==> config.mk <==
export PLATFORM = asap7
export DESIGN_NAME = imem_loader
export DESIGN_NICKNAME = d
export VERILOG_FILES = /design/src/rtl/imem_loader.sv
export SDC_FILE = /design/constraint.sdc
export NUM_CORES = 1
export LEC_CHECK = 0
export BUFFER_PORTS_ARGS = -buffer_cell BUFx2_ASAP7_75t_R
export CELL_PAD_IN_SITES_DETAIL_PLACEMENT = 1
export CELL_PAD_IN_SITES_GLOBAL_PLACEMENT = 2
export CORE_ASPECT_RATIO = 1.75
export CORE_UTILIZATION = 41
export CORNER = BC
export CTS_CLUSTER_DIAMETER = 15
export DETAILED_ROUTE_END_ITERATION = 8
export PLACE_DENSITY = 0.84
export RECOVER_POWER = 100
export SKIP_LAST_GASP = 1
export SYNTH_ARGS = -nofsm -noshare
export SYNTH_HDL_FRONTEND = slang
export SYNTH_SLANG_ARGS = --single-unit
==> constraint.sdc <==
# times in ps, capacitances in fF
create_clock -name clk -period 464 [get_ports clk]
set_input_delay 69.6 -clock clk [delete_from_list [all_inputs] [get_ports clk]]
set_output_delay 69.6 -clock clk [all_outputs]
set_load 5 [all_outputs]
==> src/rtl/imem_loader.sv <==
// imem_loader: framed byte stream to 32-bit BRAM word writer.
// Holds the core in reset until a load ends with a good checksum.
module imem_loader #(
  parameter int unsigned        ADDR_W    = 13,
  parameter logic [7:0]         MAGIC     = 8'hA5,
  parameter logic [ADDR_W-1:0]  BASE_ADDR = '0
) (
  input  logic              clk,
  input  logic              rst,
  input  logic              rx_valid,
  input  logic [7:0]        rx_data,
  output logic              rx_ready,
  output logic [3:0]        mem_we,
  output logic [ADDR_W-1:0] mem_addr,
  output logic [31:0]       mem_din,
  output logic              core_hold,
  output logic              done,
  output logic              err,
  output logic [ADDR_W-1:0] words_loaded
);

  typedef enum logic [2:0] {
    S_IDLE,
    S_LEN_LO,
    S_LEN_HI,
    S_DATA,
    S_CHK,
    S_DONE,
    S_ERR
  } state_t;

  localparam logic [16:0] MAX_N = 17'(1) << (ADDR_W - 2);

  state_t      state;
  state_t      next;
  logic [15:0] len;
  logic [23:0] word;
  logic [1:0]  byte_idx;
  logic [7:0]  checksum;

  logic        xfer;
  logic        is_magic;
  logic [16:0] n_full;
  logic        n_too_big;
  logic        n_zero;
  logic        last_byte;
  logic        last_word;

  assign rx_ready  = 1'b1;
  assign xfer      = rx_valid & rx_ready;
  assign is_magic  = (rx_data == MAGIC);
  assign n_full    = {1'b0, rx_data, len[7:0]};
  assign n_too_big = (n_full > MAX_N);
  assign n_zero    = (n_full == 17'd0);
  assign last_byte = (byte_idx == 2'd3);
  assign last_word = ((17'(words_loaded) + 17'd1) == {1'b0, len});

  // State register
  always_ff @(posedge clk) begin
    if (rst) state <= S_IDLE;
    else     state <= next;
  end

  // Next-state decode; moves only on a byte transfer
  always_comb begin
    next = state;
    if (xfer) begin
      unique case (state)
        S_IDLE, S_DONE, S_ERR: begin
          if (is_magic) next = S_LEN_LO;
        end
        S_LEN_LO: next = S_LEN_HI;
        S_LEN_HI: begin
          if (n_too_big)   next = S_ERR;
          else if (n_zero) next = S_CHK;
          else             next = S_DATA;
        end
        S_DATA: begin
          if (last_byte && last_word) next = S_CHK;
        end
        S_CHK: next = (rx_data == checksum) ? S_DONE : S_ERR;
        default: next = S_IDLE;
      endcase
    end
  end

  // Datapath: length, word packing, checksum, write pulse, status
  always_ff @(posedge clk) begin
    if (rst) begin
      len          <= '0;
      word         <= '0;
      byte_idx     <= '0;
      checksum     <= '0;
      mem_we       <= '0;
      mem_addr     <= BASE_ADDR;
      mem_din      <= '0;
      core_hold    <= 1'b1;
      done         <= 1'b0;
      err          <= 1'b0;
      words_loaded <= '0;
    end else begin
      mem_we <= 4'h0;
      if (xfer) begin
        unique case (state)
          S_IDLE, S_DONE, S_ERR: begin
            if (is_magic) begin
              core_hold    <= 1'b1;
              done         <= 1'b0;
              err          <= 1'b0;
              words_loaded <= '0;
              checksum     <= '0;
            end
          end
          S_LEN_LO: len[7:0] <= rx_data;
          S_LEN_HI: begin
            len[15:8] <= rx_data;
            byte_idx  <= '0;
            if (n_too_big) err <= 1'b1;
          end
          S_DATA: begin
            checksum <= checksum ^ rx_data;
            byte_idx <= byte_idx + 2'd1;
            if (last_byte) begin
              mem_we       <= 4'hF;
              mem_addr     <= BASE_ADDR
                            + {words_loaded[ADDR_W-3:0], 2'b00};
              mem_din      <= {rx_data, word};
              words_loaded <= words_loaded + 1'b1;
            end else begin
              word[{byte_idx, 3'b000} +: 8] <= rx_data;
            end
          end
          S_CHK: begin
            if (rx_data == checksum) begin
              done      <= 1'b1;
              core_hold <= 1'b0;
            end else begin
              err <= 1'b1;
            end
          end
          default: ;
        endcase
      end
    end
  end

endmodule

==> results of run 1 <==
==> path summary, 6_finish.rpt <==
kind                         start                           end  depth (start not counted)
max          state[0]$_SDFFE_PP0P_  words_loaded[0]$_SDFFE_PP0P_                          8
min                            rst             done$_SDFFE_PP0P_                          2
max reg2reg  state[0]$_SDFFE_PP0P_  words_loaded[0]$_SDFFE_PP0P_                          8
min reg2reg      done$_SDFFE_PP0P_             done$_SDFFE_PP0P_                          1
==> per-layer routing <==
metal,vias to the layer above,GRT usage [%],routed length (um)
M1,2220,-,-
M2,3107,15.98,632
M3,189,19.32,1011
M4,57,2.043,77
M5,2,2.606,52
M6,0,0,0
M7,-,0,0
==> final cells by class <==
class,count,area [sq um]
tap,136,3.966
clock buffer,24,5.380
inverter,81,3.543
clock inverter,8,0.6707
fill,1296,102.6
tie,3,0.1312
sequential,113,32.95
timing repair buffer,77,5.686
multi-input combinational,383,40.34
==> power breakdown <==
part	switching, mW	internal (mW)	total, mW
clock	0.174	0.338	0.513
sequential	0.00889	0.380	0.389
combinational	0.0413	0.0344	0.0756
total	0.224	0.753	0.977
==> layout by cell type, fill, tap and decap left out, types with 10 or more instances in the layout <==
cell	instances
DFFHQNx1	113
NAND2x1	94
OA211x2	88
INVx1	81
BUFx2	76
OA21x2	29
OR3x1	21
AO21x1	19
XNOR2x2	17
NOR2x1	16
BUFx10	16
OR4x1	14
AND3x1	13
OR2x2	13
AND4x1	12
AOI21x1	11
XOR2x2	10
==> through the flow <==
stage               area, sq um  setup WS [ps]  hold WS, ps  util, %  power (mW)
floorplan                 81.76          192.2        39.12        -      0.4678
global placement          86.75          137.1        40.76    44.42      0.4748
detailed placement        86.75          129.3        40.27    44.42      0.4757
CTS                       92.80          131.9        35.02    47.51      0.9824
global route              92.67          59.11        33.22    47.45      0.9971
finish                    92.67          75.67        35.08    47.45      0.9772
==> state kept, by name (all words and copies together) (netlist names) <==
register      count
mem_din          32
word             24
len              16
words_loaded     13
mem_addr         11
checksum          8
state             3
byte_idx          2
core_hold         1
done              1
err               1
mem_we            1
==> cells by family (layout without fill, tap and decap cells) <==
logic type	Yosys count	after routing
xor gates and xnor gates	27	27
buffers and inverters	143	190
AOI/OAI and AO/OA	164	164
DFF	113	113
and+or+nand+nor	192	192
other	2	3
==> critical path, cell delays in order, from the launching register on <==
cell and delay (ps):
DFFHQNx1 62, INVx1 33, AND3x1 51, BUFx2 39
AND3x1 84, BUFx2 58, NAND2x1 13, OA21x2 17
NOR2x1 7
==> results by group, run 1 <==
Run status
  – Outcome: finished clean

Logic synthesis
  – Synth area leaders: DFFHQNx1, OA211x2, NAND2x1
  – Mapped Cells: 641
  – Cell taking the most area after synthesis: DFFHQNx1
  – Post-synth top area share: 40.32%
  – Top_reg_cell synth: DFFHQNx1
  – Simple-gate share of the synthesized area: 21.25%
  – Top-count cell post-synth: DFFHQNx1
  – Ys Warns: 1
  – #FFs+latches synth: 113
  – Largest family of logic cells by synthesized area: compound AO/OA/AOI/OAI gates
  – Synthesized area per cell: 0.1275 sq um
  – Adder-Cell Fraction of Synth Area: 0%
  – Xor and xnor area share after synthesis: 5.299%
  – Synth cell count leaders: DFFHQNx1, NAND2x1, OA211x2
  – Unique masters post-synth: 30
  – Post-synthesis async set-or-reset flop share: 0%
  – Part of the Yosys area used for sequential elements: 40.32%
  – Compound-Gate Fraction of Synth Area: 22.82%
  – Synthesized area: 81.72 sq um

Route
  – DR pass1 iterations: 4
  – Vias per cell: 6.758
  – DRC viols: 0
  – Iteration-0 DRC Markers: 143
  – Final wirelength: 1773 um
  – Via Count: 5,575
  – Detail Route Antenna Nets: 0
  – Post-DR wirelength/cell: 2.149 um

Floorplan
  – Die Y: 20.68 um
  – DIE AREA: 262.0 sq um
  – FP Rows: 68
  – Starting Density: 41.84%
  – Die X-Extent: 12.67 um
  – # IOs: 77
  – Core area: 195.3 sq um

Timing
  – Max-slew headroom: 32.47%
  – Slew Viols, Final: 0
  – Unrepaired setup endpoints after global routing: false
  – Skew final: 3.348 ps
  – Setup-failing EPs final: 0
  – Worst Tran Pin Value: 216.1 ps
  – Post-Route Setup TNS: 0 ps
  – Tcrit/Tclk final: 83.69%
  – Hold Violations, Final: 0
  – Fmax: 2.575 GHz
  – Final min period: 388.3 ps

Clocking
  – Root Driver: BUFx4
  – TritonCTS Buffers: 17
  – Post-CTS setup buffer count: 0
  – TritonCTS clock tree: done
  – CTS HTree Levels: 4
  – Clock Latency Late Sink: 62 ps
  – Clock Tree Buf Depth: 2
  – Worst-path clk slew: 11 ps
  – Clock sink total: 113
  – Post-CTS Resized: 0
  – Cts hold-fix bufs: 0

Worst setup path
  – Critical path data arrival time: 438 ps
  – Reg2Reg Setup Slack: 76 ps
  – Critical setup path kind: reg -> reg
  – Crit end category: flip-flop
  – CP startpoint kind: flip-flop
  – Worst Path Required: 514 ps
  – Crit Path Max Fanout: 28

Global route
  – Global Route Usage Sum: 8.326%
  – Vias in the first global route: 5,520
  – First-pass GRT wire length: 2798 um
  – Congestion Overflow GR: 0
  – Pin count of the biggest net entering global routing: 55

Placement
  – GPL Wtd Cong: 0.5373
  – Hpwl dp: 1271 um
  – Number of port buffers: 73
  – DP Cell Count: 793

Pwr
  – Pwr/cell area: 10,550 nW/um^2
  – Peak VDD IR: 5239 uV
  – Leakage Power: 64.09 nW

Cells and area
  – Ratio of cells with drive above 1 in the final layout: 39.62%
  – Synth-to-layout area growth: 13.40%
  – Fin cells: 825
  – # diodes: 0
  – Nets: 687

Run
  – Total of max-cap violations: 0

Min path
  – Worst hold path type: in -> reg
No activity file was read; power rests on OpenSTA's default activity.
==> run 2, diff against run 1 <==
- CORE_UTILIZATION: 41 -> 38
- PLACE_DENSITY: 0.84 -> 0.79
- clock period: 464 -> 370 ps (I/O delays scaled with it)
==> run 2 against run 1 <==
Count of clock-buffer cells in the layout rose by 3. Non-clock buffer count rose by 4. Sequential share of layout area fell by 0.59 points. Power rose by 35%. Final cell count rose by 1.2%. Final area rose by 1.7%. Via count rose by 1.3%. Largest cell class unchanged. Combinational power rose by 31%.
==> results by group, run 2 (synthesis gave the netlist of run 1 again) <==
Run status
  – Outcome: finished clean (unchanged)

Global route
  – Global Route Usage Sum: 8.292% (was 8.326%)
  – First-pass GRT wire length: 2897 um (was 2798 um)
  – Congestion Overflow GR: 0 (unchanged)
  – Pin count of the biggest net entering global routing: 41 (was 55)
  – Vias in the first global route: 5,551 (was 5,520)

Pwr
  – Net switching power: 0.2821 mW (was 0.2245 mW)
  – Int Power: 1.037 mW (was 0.7527 mW)
  – Tot Pwr: 1.319 mW (was 0.9772 mW)
  – Peak VDD IR: 7770 uV (was 5239 uV)
  – Sw Ratio: 21.38% (was 22.97%)
  – Clock network fraction of total power: 55.7% (was 52.5%)
  – Leakage Power: 65.61 nW (was 64.09 nW)
  – Power share of the combinational group: 7.5% (was 7.7%)
  – Sequential power share: 36.8% (was 39.8%)
  – Pwr/cell area: 14,000 nW/um^2 (was 10,550 nW/um^2)

Worst setup path
  – CP max stage delay: 73 ps (was 84 ps)
  – CP startpoint kind: flip-flop (unchanged)
  – Critical setup path kind: reg -> reg (unchanged)
  – CP cell instances: INVx1, AND3x1, AND3x1, BUFx2, NAND2x1, OA211x2 (was INVx1, AND3x1, BUFx2, AND3x1, BUFx2, NAND2x1, OA21x2, NOR2x1)
  – Crit path buf inv count: 2 (was 3)
  – CP startpoint: state[1]$_SDFFE_PP0P_ (was state[0]$_SDFFE_PP0P_)
  – Reg2reg start: state[1]$_SDFFE_PP0P_ (was state[0]$_SDFFE_PP0P_)
  – Worst Path Required: 427 ps (was 514 ps)
  – Crit Path Max Fanout: 22 (was 28)
  – Crit end category: flip-flop (unchanged)
  – Critical path data arrival time: 385 ps (was 438 ps)
  – Top Family by Delay on Critical Path: simple AND/OR/NAND/NOR gates (unchanged)
  – Most frequent CP cell: AND3x1
  – CP max stage cell: AND3x1 (unchanged)

Cells and area
  – Synth-to-layout area growth: 15.31% (was 13.40%)
  – Largest regs: mem_din x32, word x24, len x16 (unchanged)
  – Fin cells: 835 (was 825)
  – Most frequent cells in the layout: DFFHQNx1, NAND2x1, OA211x2 (unchanged)
  – Max reg flops: 32 (unchanged)
  – Most common cell after layout, fill and taps aside: DFFHQNx1 (unchanged)
  – Nets: 691 (was 687)
  – Fin util: 44.62% (was 47.45%)
  – Ratio of cells with drive above 1 in the final layout: 40.12% (was 39.62%)
  – # diodes: 0 (unchanged)
  – Reg with most FFs: mem_din (unchanged)

Min path
  – Worst hold path type: in -> reg (unchanged)
  – Hold path start: rst (unchanged)

Clocking
  – Clock Latency Late Sink: 63 ps (was 62 ps)
  – Cts hold-fix bufs: 0 (unchanged)
  – Worst-path clk slew: 12 ps (was 11 ps)
  – Root Driver: BUFx4 (unchanged)
  – TritonCTS clock tree: done (unchanged)
  – Post-CTS setup buffer count: 0 (unchanged)
  – TritonCTS Buffers: 17 (unchanged)
  – Post-CTS Resized: 0 (unchanged)
  – Clock Tree Buf Depth: 2 (unchanged)
  – Clock sink total: 113 (unchanged)
  – CTS HTree Levels: 4 (unchanged)

Placement
  – DP Cell Count: 803 (was 793)
  – Number of port buffers: 73 (unchanged)
  – GPL Wtd Cong: 0.5351 (was 0.5373)
  – Hpwl dp: 1339 um (was 1271 um)

Route
  – Post-DR wirelength/cell: 2.217 um (was 2.149 um)
  – Iteration-0 DRC Markers: 128 (was 143)
  – DRC viols: 0 (unchanged)
  – Routed M4 length: 106 um (was 77 um)
  – Length of routed wiring on M2: 654 um (was 632 um)
  – DR WL M3: 1043 um (was 1011 um)
  – DR pass1 iterations: 3 (was 4)
  – Via Count: 5,647 (was 5,575)
  – Detail Route Antenna Nets: 0 (unchanged)
  – Vias per cell: 6.763 (was 6.758)
  – Final wirelength: 1851 um (was 1773 um)

Timing
  – Unrepaired setup endpoints after global routing: false (unchanged)
  – Hold Violations, Final: 0 (unchanged)
  – Tcrit/Tclk final: 88.51% (was 83.69%)
  – Worst hold margin: 22.21 ps (was 35.08 ps)
  – Slew Viols, Final: 0 (unchanged)
  – Setup-failing EPs final: 0 (unchanged)
  – Max-slew headroom: 52.40% (was 32.47%)
  – Skew final: 4.898 ps (was 3.348 ps)
  – Final min period: 327.5 ps (was 388.3 ps)
  – Fmax: 3.054 GHz (was 2.575 GHz)
  – Post-Route Setup TNS: 0 ps (unchanged)
  – Worst Tran Pin Value: 152.3 ps (was 216.1 ps)

Run
  – Total of max-cap violations: 0 (unchanged)

Floorplan
  – Die X-Extent: 13.09 um (was 12.67 um)
  – DIE AREA: 280.0 sq um (was 262.0 sq um)
  – Core area: 211.2 sq um (was 195.3 sq um)
  – Die Y: 21.40 um (was 20.68 um)
  – # IOs: 77 (unchanged)
  – FP Rows: 71 (was 68)
  – Starting Density: 38.70% (was 41.84%)
## run 2: cell types whose count changed in the layout (fill, tap and decap cells not counted), sizes merged
cell	delta
INV	-3
BUF	+7
## run 2: area by class of cell
type                            instances  area (sq um)
Inverter                               81         3.558
Clock buffer                           27         6.576
Tap cell                              142         4.141
Clock inverter                          5        0.4228
Timing Repair Buffer                   81         6.109
Multi-Input combinational cell        383         40.34
Tie cell                                3        0.1312
Sequential cell                       113         32.95
Fill cell                            1340         116.9
## run 2: power by group through the flow
stage,sequential (mW),combinational [mW],clock [mW]
finish,0.486,0.0987,0.735
global placement,0.500,0.0979,0
CTS,0.486,0.0988,0.740
floorplan,0.497,0.0892,0
global route,0.486,0.103,0.755
detailed placement,0.500,0.0984,0
## run 2: metal layers
metal	GRT usage (%)	vias up	part of all wire [%]
M4	2.354	55	5.7
M1	-	2228	-
M6	0	0	0
M2	16.18	3140	35
M3	19.01	224	56
M7	0	-	0
M5	2.243	0	2.5
## run 2: path summary, 6_finish.rpt
kind / endpoint / slack (ps) / cells past startpoint
max: mem_addr[12]$_SDFFE_PP0P_ / 43 / 6
min: done$_SDFFE_PP0P_ / 22 / 2
max reg2reg: mem_addr[12]$_SDFFE_PP0P_ / 43 / 6
min reg2reg: done$_SDFFE_PP0P_ / 41 / 1
## run 2: worst register-to-register path, delay by kind of cell, from the launching register on
family | cells | stage delay, ps
AO/OA/AOI/OAI | 1 | 27
AND/OR/NAND/NOR | 3 | 136
flip-flops | 1 | 56
buffers and inverters | 2 | 104
## run 2: through the flow
step | area (sq um) | setup slack (ps)
3_3_place_gp | 87.33 | 67.40
5_1_grt | 94.23 | 30.65
6_report | 94.23 | 42.51
3_5_place_dp | 87.33 | 64.98
4_1_cts | 94.33 | 64.91
2_1_floorplan | 81.76 | 112.3
==> run 3, diff against run 2 <==
- CORE_ASPECT_RATIO: 1.75 -> 2
- GPL_ROUTABILITY_DRIVEN: unset -> 0
==> run 3 against run 2 <==
Count of clock-buffer cells in the layout is the same. Final cell count grew 1.2%. Non-clock buffer count is the same. Sequential power is essentially flat. Worst setup slack gained 21 ps.
==> results by group, run 3 (synthesis gave the netlist of run 1 again) <==
Pwr
  – Leakage Power: 64.00 nW (was 65.61 nW)
  – Power share of the combinational group: 8.0% (was 7.5%)
  – Sw Ratio: 22.56% (was 21.38%)
  – Pwr/cell area: 12,880 nW/um^2 (was 14,000 nW/um^2)
  – Peak VDD IR: 5785 uV (was 7770 uV)
  – Sequential power share: 40.7% (was 36.8%)
  – Clock network fraction of total power: 51.3% (was 55.7%)
  – Net switching power: 0.2708 mW (was 0.2821 mW)
  – Int Power: 0.9295 mW (was 1.037 mW)
  – Tot Pwr: 1.200 mW (was 1.319 mW)

Placement
  – Worst slack, placed: 75.81 ps (was 64.98 ps)
  – Hpwl dp: 1322 um (was 1339 um)
  – DP Cell Count: 813 (was 803)
  – Number of port buffers: 73 (unchanged)
  – DP Area: 87.57 sq um (was 87.33 sq um)

Timing
  – Worst hold margin: 23.03 ps (was 22.21 ps)
  – Fmax: 3.258 GHz (was 3.054 GHz)
  – Final min period: 307.0 ps (was 327.5 ps)
  – Slew Viols, Final: 0 (unchanged)
  – Skew final: 4.159 ps (was 4.898 ps)
  – Max-slew headroom: 58.85% (was 52.40%)
  – Tcrit/Tclk final: 82.96% (was 88.51%)
  – Unrepaired setup endpoints after global routing: false (unchanged)
  – Post-Route Setup TNS: 0 ps (unchanged)
  – Hold Violations, Final: 0 (unchanged)
  – Worst Tran Pin Value: 131.7 ps (was 152.3 ps)
  – Setup-failing EPs final: 0 (unchanged)
  – Final WS setup: 63.04 ps (was 42.51 ps)

Clocking
  – Cts hold-fix bufs: 0 (unchanged)
  – TritonCTS Buffers: 17 (unchanged)
  – CTS HTree Levels: 4 (unchanged)
  – Post-CTS Resized: 0 (unchanged)
  – Post-CTS setup buffer count: 0 (unchanged)
  – Worst-path clk slew: 11 ps (was 12 ps)
  – Clock Tree Buf Depth: 2 (unchanged)
  – Root Driver: BUFx4 (unchanged)
  – TritonCTS clock tree: done (unchanged)
  – Clock sink total: 113 (unchanged)
  – Clock Latency Late Sink: 63 ps (about the same)

Worst setup path
  – Worst Path Required: 427 ps (about the same)
  – Crit path buf inv count: 2 (unchanged)
  – Critical path data arrival time: 364 ps (was 385 ps)
  – CP max stage cell: AND3x1 (unchanged)
  – Most frequent CP cell: AND3x1 (unchanged)
  – Crit end category: flip-flop (unchanged)
  – Top Family by Delay on Critical Path: simple AND/OR/NAND/NOR gates (unchanged)
  – Crit Path Max Fanout: 25 (was 22)
  – Critical setup path kind: reg -> reg (unchanged)
  – CP max stage delay: 69 ps (was 73 ps)
  – CP cell instances: INVx1, AND3x1, AND3x1, BUFx2, NAND2x1, OA211x2 (unchanged)
  – CP startpoint kind: flip-flop (unchanged)

Global route
  – Congestion Overflow GR: 0 (unchanged)
  – First-pass GRT wire length: 2892 um (was 2897 um)
  – Vias in the first global route: 5,604 (was 5,551)
  – Global Route Usage Sum: 8.263% (was 8.292%)
  – Pin count of the biggest net entering global routing: 33 (was 41)

Cells and area
  – Fin util: 44.03% (was 44.62%)
  – Reg with most FFs: mem_din (unchanged)
  – Finished layout cell area: 93.18 sq um (was 94.23 sq um)
  – Most common cell after layout, fill and taps aside: DFFHQNx1 (unchanged)
  – Register area: 32.95 sq um (unchanged)
  – Most frequent cells in the layout: DFFHQNx1, NAND2x1, OA211x2 (unchanged)
  – Synth-to-layout area growth: 14.02% (was 15.31%)
  – Nets: 691 (unchanged)
  – Largest regs: mem_din x32, word x24, len x16 (unchanged)
  – Max reg flops: 32 (unchanged)
  – Number of fill cells: 1,372 (was 1,340)
  – Ratio of cells with drive above 1 in the final layout: 40.12% (unchanged)
  – Area of the multi-input gates: 40.34 sq um (unchanged)
  – # diodes: 0 (unchanged)
  – Fin cells: 845 (was 835)

Route
  – Vias per cell: 6.573 (was 6.763)
  – Iteration-0 DRC Markers: 123 (was 128)
  – Via Count: 5,554 (was 5,647)
  – Final wirelength: 1844 um (was 1851 um)
  – Post-DR wirelength/cell: 2.182 um (was 2.217 um)
  – DRC viols: 0 (unchanged)
  – DR pass1 iterations: 3 (unchanged)
  – Detail Route Antenna Nets: 0 (unchanged)

Floorplan
  – # IOs: 77 (unchanged)
  – DIE AREA: 281.2 sq um (was 280.0 sq um)
  – Die Y: 22.74 um (was 21.40 um)
  – FP Rows: 76 (was 71)
  – Core area: 211.6 sq um (was 211.2 sq um)
  – Die X-Extent: 12.37 um (was 13.09 um)
  – Starting Density: 38.61% (was 38.70%)

Min path
  – Worst hold path type: in -> reg (unchanged)

Run status
  – Outcome: finished clean (unchanged)

Run
  – Total of max-cap violations: 0 (unchanged)
[run 3: cell count changes in the layout (fill, tap and decap cells not counted), moves of 2 or more]
cell,delta
BUFx2,+6
BUFx24,-4
BUFx4f,-2
BUFx12,+2
[run 3: power groups by stage]
stage / clock network (mW) / registers, mW / logic (mW)
after floorplan: 0 / 0.497 / 0.0892
after global placement: 0 / 0.502 / 0.0948
after detailed placement: 0 / 0.502 / 0.0960
after CTS: 0.622 / 0.488 / 0.0966
after global routing: 0.637 / 0.489 / 0.101
final: 0.616 / 0.488 / 0.0965
[run 3: layer usage]
layer / global-route usage, % / part of all wire, % / up-vias / wire [um]
M1: - / - / 2228 / -
M2: 15.72 / 36 / 3077 / 664
M3: 19.05 / 56 / 198 / 1030
M4: 2.729 / 5.9 / 51 / 108
M5: 2.210 / 2.2 / 0 / 41
M6: 0 / 0 / 0 / 0
M7: 0 / 0 / - / 0
[run 3: cell type report]
class                           count  share of cell area [%]
Clock inverter                      5                  0.4225
Inverter                           81                   3.818
Tie cell                            3                  0.1408
Timing Repair Buffer               81                   6.462
Sequential cell                   113                   35.36
Clock buffer                       27                   5.742
Tap cell                          152                   4.757
Multi-Input combinational cell    383                   43.30
[run 3: final timing paths]
path                             endpoint  slack [ps]  cells past startpoint                  start
setup reg to reg  mem_din[5]$_SDFFE_PP0P_          63                      6  state[0]$_SDFFE_PP0P_
hold reg to reg         done$_SDFFE_PP0P_          42                      1      done$_SDFFE_PP0P_
setup / recovery  mem_din[5]$_SDFFE_PP0P_          63                      6  state[0]$_SDFFE_PP0P_
hold / removal          done$_SDFFE_PP0P_          23                      2                    rst
